## src/rtl/monitor_bateria.sv

```systemverilog
// Battery-state model: charge level drains while running, refills while docked,
// and drives the low-battery flag (with hysteresis) and its blink alert.
module monitor_bateria #(
  parameter int NIVEL_MAX     = 8,
  parameter int NIVEL_BAIXO   = 1,
  parameter int NIVEL_RELIGA  = 3,
  parameter int TICK_DESCARGA = 50,
  parameter int TICK_CARGA    = 20,
  parameter int PISCA         = 25
) (
  input  logic                           clk,
  input  logic                           reset,
  input  logic                           sistema_ligado,
  input  logic                           carregando,
  output logic                           bateria,
  output logic [$clog2(NIVEL_MAX+1)-1:0] nivel,
  output logic                           carga_completa,
  output logic                           alerta
);

  localparam int NW   = $clog2(NIVEL_MAX+1);
  localparam int TMAX = (TICK_DESCARGA > TICK_CARGA) ? TICK_DESCARGA : TICK_CARGA;
  localparam int PW   = (TMAX > 1) ? $clog2(TMAX) : 1;
  localparam int BW   = (PISCA > 1) ? $clog2(PISCA) : 1;

  localparam logic [PW-1:0] TD_LAST = PW'(TICK_DESCARGA - 1);
  localparam logic [PW-1:0] TC_LAST = PW'(TICK_CARGA - 1);
  localparam logic [BW-1:0] PS_LAST = BW'(PISCA - 1);
  localparam logic [NW-1:0] N_MAX   = NW'(NIVEL_MAX);
  localparam logic [NW-1:0] N_BAIXO = NW'(NIVEL_BAIXO);
  localparam logic [NW-1:0] N_RELIG = NW'(NIVEL_RELIGA);
  localparam logic [NW-1:0] N_ONE   = NW'(1);

  typedef enum logic [1:0] {REPOUSO, DESCARGA, CARGA, VAZIA} estado_t;

  estado_t       estado_q, estado_d;
  logic [NW-1:0] nivel_q, nivel_d;
  logic [PW-1:0] presc_q, presc_d;
  logic [BW-1:0] blink_q, blink_d;
  logic          bateria_q, bateria_d;
  logic          cc_q, cc_d;
  logic          alerta_q, alerta_d;
  logic          tick_d, tick_c;

  assign tick_d = (presc_q == TD_LAST);
  assign tick_c = (presc_q == TC_LAST);

  always_comb begin
    estado_d = estado_q;
    nivel_d  = nivel_q;
    case (estado_q)
      REPOUSO: begin
        if (carregando)                      estado_d = CARGA;
        else if (sistema_ligado && !bateria_q) estado_d = DESCARGA;
      end
      DESCARGA: begin
        if (carregando)           estado_d = CARGA;
        else if (!sistema_ligado) estado_d = REPOUSO;
        else if (tick_d && nivel_q != '0) begin
          nivel_d = nivel_q - N_ONE;
          if (nivel_q == N_ONE) estado_d = VAZIA;
        end
      end
      CARGA: begin
        if (!carregando) estado_d = REPOUSO;
        else if (tick_c && nivel_q != N_MAX) nivel_d = nivel_q + N_ONE;
      end
      VAZIA: begin
        if (carregando) estado_d = CARGA;
      end
    endcase
  end

  // Prescaler restarts on any state change so a short visit never moves the level.
  always_comb begin
    presc_d = '0;
    if (estado_d == estado_q) begin
      if (estado_q == DESCARGA)   presc_d = tick_d ? '0 : presc_q + PW'(1);
      else if (estado_q == CARGA) presc_d = tick_c ? '0 : presc_q + PW'(1);
    end
  end

  always_comb begin
    bateria_d = bateria_q;
    if (nivel_d <= N_BAIXO)      bateria_d = 1'b1;
    else if (nivel_d >= N_RELIG) bateria_d = 1'b0;
    cc_d = (estado_d == CARGA) && (nivel_d == N_MAX);
  end

  // Blink runs only while the flag stays set; the setting and clearing edges park it at 0.
  always_comb begin
    blink_d  = '0;
    alerta_d = 1'b0;
    if (bateria_q && bateria_d) begin
      if (blink_q == PS_LAST) begin
        blink_d  = '0;
        alerta_d = ~alerta_q;
      end else begin
        blink_d  = blink_q + BW'(1);
        alerta_d = alerta_q;
      end
    end
  end

  always_ff @(posedge clk) begin
    if (reset) begin
      estado_q  <= REPOUSO;
      nivel_q   <= N_MAX;
      presc_q   <= '0;
      blink_q   <= '0;
      bateria_q <= 1'b0;
      cc_q      <= 1'b0;
      alerta_q  <= 1'b0;
    end else begin
      estado_q  <= estado_d;
      nivel_q   <= nivel_d;
      presc_q   <= presc_d;
      blink_q   <= blink_d;
      bateria_q <= bateria_d;
      cc_q      <= cc_d;
      alerta_q  <= alerta_d;
    end
  end

  assign bateria        = bateria_q;
  assign nivel          = nivel_q;
  assign carga_completa = cc_q;
  assign alerta         = alerta_q;

endmodule

```

## config.mk

```make
export PLATFORM = asap7
export DESIGN_NAME = monitor_bateria
export DESIGN_NICKNAME = d
export VERILOG_FILES = /design/src/rtl/monitor_bateria.sv
export SDC_FILE = /design/constraint.sdc
export NUM_CORES = 1
export LEC_CHECK = 0
export BUFFER_PORTS_ARGS = -buffer_cell BUFx4_ASAP7_75t_R
export CORE_AREA = 1.5 1.5 7.5 7.7
export CORNER = WC
export CTS_CLUSTER_SIZE = 14
export DETAILED_ROUTE_END_ITERATION = 8
export DIE_AREA = 0 0 9 9.2
export GPL_ROUTABILITY_DRIVEN = 1
export GPL_TIMING_DRIVEN = 0
export PLACE_DENSITY = 0.76
export RECOVER_POWER = 100
export SYNTH_ARGS = -nofsm -noshare
export SYNTH_HDL_FRONTEND = slang
export SYNTH_SLANG_ARGS = --single-unit
```

## constraint.sdc

```tcl
# times in ps, capacitances in fF
create_clock -name clk -period 455 [get_ports clk]
set_clock_uncertainty 10 [all_clocks]
set_input_delay 91 -clock clk [delete_from_list [all_inputs] [get_ports clk]]
set_output_delay 91 -clock clk [all_outputs]
set_load 2 [all_outputs]
```

==> results of run 1 <==
## critical path: stages, from the launching register on
cell and delay [ps]:
DFFHQNx1 113, OR2x2 48, OR4x1 63, OR5x1 78, AO32x1 48, AO21x2 51, AND5x1 42
## power by group through the flow
| stage | clock [mW] | sequential, mW | combinational [mW] |
|---|---|---|---|
| CTS | 0.0196 | 0.0413 | 0.00711 |
| finish | 0.0193 | 0.0413 | 0.00775 |
| floorplan | 0 | 0.0431 | 0.00540 |
| global placement | 0 | 0.0431 | 0.00674 |
| global route | 0.0208 | 0.0414 | 0.00809 |
| detailed placement | 0 | 0.0431 | 0.00682 |
## sequential cells by signal, summed over array words and instances, names as in the netlist
| register | flops |
|---|---|
| presc_q | 6 |
| blink_q | 5 |
| nivel | 4 |
| estado_q | 2 |
| alerta | 1 |
| bateria | 1 |
| carga_completa | 1 |
## timing repair
action / in CTS / in global routing
pin swaps: 2 / 4
endpoints found under the setup margin: 8 / 7
setup buffers: 7 / 5
gates resized for setup: 2 / 0
## layout make-up
type,instances,area share
sequential,20,0.273
inverter,17,0.0376
timing repair buffer,21,0.0848
clock inverter,1,0.00342
clock buffer,3,0.0103
tap,44,0.0602
buffer,8,0.0342
multi-input combinational,98,0.496
## final timing paths
check / from / endpoint / slack, ps / depth (start not counted)
hold reg to reg: bateria / blink_q[4] / 119 / 2
setup / recovery: presc_q[0] / blink_q[4] / 1 / 6
hold / removal: reset / estado_q[0] / 34 / 2
setup reg to reg: presc_q[0] / blink_q[4] / 1 / 6
## cells by family (layout without fill, tap and decap cells)
| kind of cell | Yosys count | count (layout) | share of synthesized area |
|---|---|---|---|
| buffers and inverters | 26 | 50 | 0.0876 |
| and+or+nand+nor | 67 | 67 | 0.363 |
| xor gates and xnor gates | 8 | 8 | 0.0714 |
| AOI/OAI and AO/OA | 23 | 23 | 0.154 |
| DFF | 20 | 20 | 0.324 |
## per-layer routing
layer / vias up / part of all wire / GRT usage
M1: 556 / - / -
M2: 757 / 0.34 / 0.107
M3: 71 / 0.54 / 0.110
M4: 8 / 0.096 / 0.0203
M5: 0 / 0.018 / 0.0100
M6: 0 / 0 / 0
M7: - / 0 / 0
## placed cells by master (no fill, tap or decap), types with 5 or more instances in the layout
master	count
BUFx2	18
AND4x1	11
DFFHQNx1	20
AND2x2	8
NOR2x1	10
XNOR2x2	5
INVx1	14
NAND2x1	7
AND3x1	12
BUFx4	9
OA21x2	5
## stage by stage
step	cell area [µm²]	cells	hold WS [ps]
after global placement	20.2	197	100
after CTS	21.0	207	33.8
after global routing	21.3	212	32.0
final	21.3	212	34.5
after floorplan	18.0	144	95.1
after detailed placement	20.2	197	104
==> qor.yml, run 1 <==
grt:
  track_usage: 0.0514
  grt_max_degree: 13
  grt_pass1_vias: 1267
  globalRouteOverflowTotal: 0
  grt_pass1_wl_um: 555
drt:
  first_iter_violations: 32
  num_vias: 1392
  postRouteAntennaNets: 0
  drc: 0
  via_per_inst: 6.57
  wl_m4_um: 32
  dr_wl_m3_um: 180
  wl_per_cell_um: 1.57
  wl_um: 332
  firstDrtPassIters: 2
  m2Wirelength_um: 112
synthesis:
  synthTopCellsByArea: "DFFHQNx1, AND4x1, AND3x1"
  ys.flop_type: "DFFHQNx1"
  syn_nets: 148
  synthArstFlopShare: 0
  yosysTopAreaCellShare: 0.324
  synthCells: 144
  ys_top_cells_by_count: "DFFHQNx1, INVx1, AND3x1, AND4x1, NOR2x1"
  synth-seq-area-share: 0.324
  ys_ff_latch: 20
  synth_area_um2: 18.0
  yosysMostFrequentCell: "DFFHQNx1"
  synth.avg_cell_area_um2: 0.125
  ys_warn_count: 1
  yosysUniqueCellTypes: 33
  yosys.area.top_type: "DFFHQNx1"
clock_network:
  clk_latency_ps: 71
  numCtsBuffers: 3
  cts-root-buf: "BUFx2"
  clkTransAtPathRegs_ps: 57
  cts.path.max_buffers: 2
  postCtsHoldBufs: 0
  cts_tree: "done"
  cts.sinks: 20
  cts_max_level: 1
worst_setup_path:
  path_class: "flip-flop to flip-flop"
  worstPathRequired_ps: 516
  crit_arrival_ps: 515
  crit_path_start_kind: "flip-flop"
  critPathMaxFanout: 7
  endpoint_kind: "flip-flop"
power_and_ir_drop:
  seqPwrFrac: 0.605
  p_sw_frac: 0.255
  cellInternalPower_mw: 0.0507
  irDropWorstVdd_mv: 1.25
  power.total_mw: 0.0684
  cellPowerDensity_mw_per_mm2: 3200
  p_clk_frac: 0.282
  power.net_switching_mw: 0.0174
  leakage_nw: 291
  power_frac_comb: 0.113
run_status:
  status: "finished clean"
floorplanning:
  die_w_um: 9
  core_um2: 35.3
  die-area_um2: 82.8
  rows: 22
  die_y_um: 9.20
  start_util: 0.509
  ios: 11
worst_hold_path:
  hold_class: "input pin to flip-flop"
layout:
  seq_area_um2: 5.83
  antenna_cells: 0
  nFillCells: 207
  area_delta_synth_final_pct: 18.7
  multi_input_area_um2: 10.6
  fin_util: 0.605
  drive_gt1_frac: 0.411
  nets: 173
timing:
  final-max-slew-violation-count: 0
  period_minus_slack_ps: 454
  setup_viol: 0
  fin_ws_ps: 1.18
  hold_viol: 0
  slew_headroom: 0.729
  rsz0062_at_grt: "true"
  worst_pin_slew_ps: 86.8
  fin_crit_sh: 0.997
  tns_ps: 0
  fmax_ghz: 2.20
placed_design:
  dp_slack_ps: -7.72
  port_buffers: 9
  dp_hpwl_um: 256
  gp_congestion: 0.507
job:
  maxCapViolCount: 0
No activity file was read; power rests on OpenSTA's default activity.
==> run 2, diff against run 1 <==
ABC_AREA = 1   (was unset)
CORE_AREA = 1.5 1.5 7.2 8.8   (was 1.5 1.5 7.5 7.7)
DIE_AREA = 0 0 8.7 10.3   (was 0 0 9 9.2)
PLACE_DENSITY = 0.77   (was 0.76)
==> qor.yml, run 2 <==
run_status:
  status: "finished clean"
synthesis:
  synthArstFlopShare: 0
  yosys.area.top_type: "DFFHQNx1"
  synth-seq-area-share: 0.282
  yosysUniqueCellTypes: 31
  syn_nets: 165
  ys_ff_latch: 20
  ys_top_cells_by_count: "INVx1, DFFHQNx1, NOR2x1"
  ys.flop_type: "DFFHQNx1"
  yosysTopAreaCellShare: 0.282
  synthTopCellsByArea: "DFFHQNx1, NOR2x2, NOR2x1"
  synth_area_um2: 20.7
  ys_warn_count: 1
  yosysMostFrequentCell: "INVx1"
  synthCells: 161
  synth.avg_cell_area_um2: 0.128
worst_setup_path:
  endpoint_kind: "flip-flop"
  crit_arrival_ps: 492
  path_class: "flip-flop to flip-flop"
  critPathMaxFanout: 6
  worstPathRequired_ps: 496
  crit_path_start_kind: "flip-flop"
clock_network:
  postCtsHoldBufs: 0
  cts_tree: "done"
  numCtsBuffers: 3
  cts_max_level: 1
  cts.sinks: 20
  cts-root-buf: "BUFx2"
  clkTransAtPathRegs_ps: 58
  cts.path.max_buffers: 2
  clk_latency_ps: 72
power_and_ir_drop:
  cellPowerDensity_mw_per_mm2: 2800
  irDropWorstVdd_mv: 1.97
  leakage_nw: 339
grt:
  grt_max_degree: 13
  track_usage: 0.0454
  grt_pass1_wl_um: 544
  grt_pass1_vias: 1275
  globalRouteOverflowTotal: 0
layout:
  top_register: "presc_q"
  fin_util: 0.629
  largest_reg_flops: 6
  drive_gt1_frac: 0.427
  antenna_cells: 0
  area_delta_synth_final_pct: 21.1
  final_common_cell: "INVx1"
  nets: 197
  mostFrequentLayoutCells: "INVx1, DFFHQNx1, NOR2x1, BUFx2, NOR2x2"
  fin_cells: 244
timing:
  final-max-slew-violation-count: 0
  tns_ps: 0
  worst_pin_slew_ps: 108
  rsz0062_at_grt: "true"
  fmax_ghz: 2.22
  period_minus_slack_ps: 451
  setup_viol: 0
  slew_headroom: 0.661
  hold_viol: 0
  fin_crit_sh: 0.992
drt:
  via_per_inst: 5.55
  m2Wirelength_um: 109
  drc: 0
  postRouteAntennaNets: 0
  wl_per_cell_um: 1.32
  firstDrtPassIters: 2
  first_iter_violations: 31
  top_layer_used: "M5"
  num_vias: 1353
  dr_wl_m3_um: 183
  wl_m4_um: 19
  wl_um: 323
placed_design:
  post-place-cells: 223
  port_buffers: 10
  gp_congestion: 0.525
  dp_hpwl_um: 270
floorplanning:
  ios: 11
  start_util: 0.519
  core_um2: 39.8
  die-area_um2: 89.6
  die_w_um: 8.70
  rows: 26
  die_y_um: 10.3
worst_hold_path:
  hold_class: "input pin to flip-flop"
job:
  maxCapViolCount: 0
-- run 2: per-stage QoR --
stage	hold WS [ps]	total power [mW]	cell area, µm²	setup slack, ps
final	51.0	0.0700	25.0	3.72
after detailed placement	107	0.0512	23.2	0.429
after global placement	106	0.0511	23.2	5.77
after CTS	50.0	0.0700	23.8	0.581
after floorplan	98.6	0.0496	20.7	30.4
after global routing	48.7	0.0718	25.0	-14.2
-- run 2: routing by layer --
metal | up-vias | track usage
M7 | - | 0
M6 | 0 | 0
M5 | 0 | 0.0170
M4 | 13 | 0.0121
M3 | 52 | 0.102
M2 | 719 | 0.0857
M1 | 569 | -
-- run 2: area by class of cell --
cell class                 instances  area, µm²
buffer                             1      0.146
clock buffer                       3      0.219
clock inverter                     1     0.0729
fill                             220       14.8
inverter                          30       1.46
multi-input combinational        110       13.3
sequential                        20       5.83
tap                               52       1.52
timing repair buffer              27       2.49
-- run 2: critical path, stage by stage, from the launching register on --
cell	delay, ps
DFFHQNx1	112
BUFx3	44
NAND2x2	17
NOR2x1	19
NAND3x1	42
NOR3x1	33
NOR2x1	32
OAI21x1	24
NAND2x2	30
NAND3x2	37
NOR3x1	27
-- run 2: where the power goes --
part	internal, mW	switching, mW	leakage, nW
Sequential	0.0411	0.000430	51.9
Combinational	0.00354	0.00473	283
Clock	0.00613	0.0138	3.89
Total	0.0507	0.0190	339
-- run 2: path summary, 6_finish.rpt --
kind         cells past startpoint        from             end  slack (ps)
min                              3       reset  carga_completa          51
max                             10  presc_q[1]      blink_q[2]           4
max reg2reg                     10  presc_q[1]      blink_q[2]           4
min reg2reg                      2  blink_q[4]      blink_q[4]         105
-- run 2: logic make-up after synthesis --
logic type,Yosys count,synth area share
simple gates,79,0.456
flops,20,0.282
xor+xnor,8,0.0621
compound gates,23,0.122
buf+inv,31,0.0776
-- run 2: repair_timing --
action / in CTS / in global routing
setup endpoints to repair: 4 / 7
setup buffers: 3 / 14
pin swaps: 2 / 19
resized for setup: 0 / 1
==> run 3, diff against run 2 <==
CORE_AREA = 1.5 1.5 8.1 9.9   (was 1.5 1.5 7.2 8.8)
DIE_AREA = 0 0 9.6 11.4   (was 0 0 8.7 10.3)
PLACE_DENSITY = 0.61   (was 0.77)
==> qor.yml, run 3 (synthesized netlist as in run 2, its figures left out) <==
timing:
  fin_ws_ps: 4.64
  period_minus_slack_ps: 450
  slew_headroom: 0.651
  hold_viol: 0
  whs_ps: 49.1
  fmax_ghz: 2.22
  worst_pin_slew_ps: 112
  setup_viol: 0
  fin_crit_sh: 0.990
  final-max-slew-violation-count: 0
  rsz0062_at_grt: "true"
worst_setup_path:
  crit_path_start_kind: "flip-flop"
  crit_arrival_ps: 510
  critPathMaxFanout: 6
  worstPathRequired_ps: 514
  endpoint_kind: "flip-flop"
  path_class: "flip-flop to flip-flop"
drt:
  first_iter_violations: 6
  postRouteAntennaNets: 0
  wl_um: 309
  via_per_inst: 5.27
  firstDrtPassIters: 3
  num_vias: 1270
  wl_per_cell_um: 1.28
  drc: 0
grt:
  grt_pass1_vias: 1281
  grt_max_degree: 13
  globalRouteOverflowTotal: 0
  grt_pass1_wl_um: 546
  track_usage: 0.0378
clock_network:
  cts-root-buf: "BUFx2"
  postCtsHoldBufs: 0
  numCtsBuffers: 3
  clkTransAtPathRegs_ps: 58
  cts_max_level: 1
  clk_latency_ps: 71
  cts_tree: "done"
  cts.sinks: 20
  cts_resized: 0
  cts.path.max_buffers: 2
layout:
  antenna_cells: 0
  largest_reg_flops: 6
  multi_input_area_um2: 13.2
  seq_area_um2: 5.83
  fin_cells: 241
  mostFrequentLayoutCells: "INVx1, DFFHQNx1, NOR2x1, NOR2x2"
  area_delta_synth_final_pct: 17.4
  drive_gt1_frac: 0.387
  final_common_cell: "INVx1"
  top_register: "presc_q"
  nets: 186
  nFillCells: 280
  fin_area_um2: 24.3
power_and_ir_drop:
  seqPwrFrac: 0.597
  power.total_mw: 0.0695
  cellPowerDensity_mw_per_mm2: 2870
  cellInternalPower_mw: 0.0506
  leakage_nw: 314
  power_frac_comb: 0.118
  power.net_switching_mw: 0.0187
  irDropWorstVdd_mv: 0.848
  p_clk_frac: 0.285
  p_sw_frac: 0.268
floorplanning:
  die_w_um: 9.60
  rows: 30
  die_y_um: 11.4
  ios: 11
  start_util: 0.387
  core_um2: 53.4
  die-area_um2: 109
worst_hold_path:
  hold_class: "input pin to flip-flop"
placed_design:
  dp_hpwl_um: 257
  port_buffers: 10
  post-place-cells: 231
  placed_cell_area_um2: 23.4
  gp_congestion: 0.503
  dp_slack_ps: 3.97
run_status:
  status: "finished clean"
job:
  maxCapViolCount: 0
[run 3: changes by cell type in the layout (fill, tap and decap cells not counted)]
cell and delta:
NAND2x1 +1, BUFx2 -10, BUFx6f -2, NAND2x2 -1, BUFx3 +1
[run 3: path summary, 6_finish.rpt]
path	from	end	slack, ps	depth (start not counted)
max	presc_q[4]	blink_q[0]	5	10
min	reset	carga_completa	49	3
max reg2reg	presc_q[4]	blink_q[0]	5	10
min reg2reg	blink_q[0]	blink_q[0]	102	2
[run 3: timing repair]
action | 4_1_cts | 5_1_grt
pin swaps | 0 | 3
endpoints found under the setup margin | 4 | 7
setup buffers | 2 | 4
cloned | 0 | 0
[run 3: critical path, cell delays in order, from the launching register on]
cell and delay (ps):
DFFHQNx1 107, BUFx3 40, NOR2x2 20, NAND3x2 43, NOR3x2 34, AOI21x1 24
NAND2x1 22, NAND2x2 28, NOR2x2 27, NAND3x2 52, NOR3x1 39
[run 3: cell type report]
class	count	area share
Timing Repair Buffer	16	0.0643
Clock buffer	3	0.00901
Tap cell	60	0.0721
Buffer	1	0.00601
Sequential cell	20	0.240
Clock inverter	1	0.00300
Multi-Input combinational cell	110	0.545
Inverter	30	0.0601
[run 3: power groups by stage]
stage / clock network, mW / logic (mW) / registers [mW]
after CTS: 0.0204 / 0.00807 / 0.0416
after global placement: 0 / 0.00765 / 0.0434
final: 0.0198 / 0.00824 / 0.0415
after detailed placement: 0 / 0.00772 / 0.0435
after floorplan: 0 / 0.00619 / 0.0434
after global routing: 0.0215 / 0.00868 / 0.0416
[run 3: layer usage]
layer	track usage	up-vias	wire length, µm
M4	0.0125	11	13
M3	0.0810	26	168
M5	0.00965	0	5
M7	0	-	0
M6	0	0	0
M2	0.0791	686	121
M1	-	547	-
[run 3: per-stage QoR]
stage	util	setup TNS, ps
after CTS	0.449	0
after global placement	0.439	0
final	0.455	0
after floorplan	-	0
after global routing	0.455	-41.1
after detailed placement	0.439	0
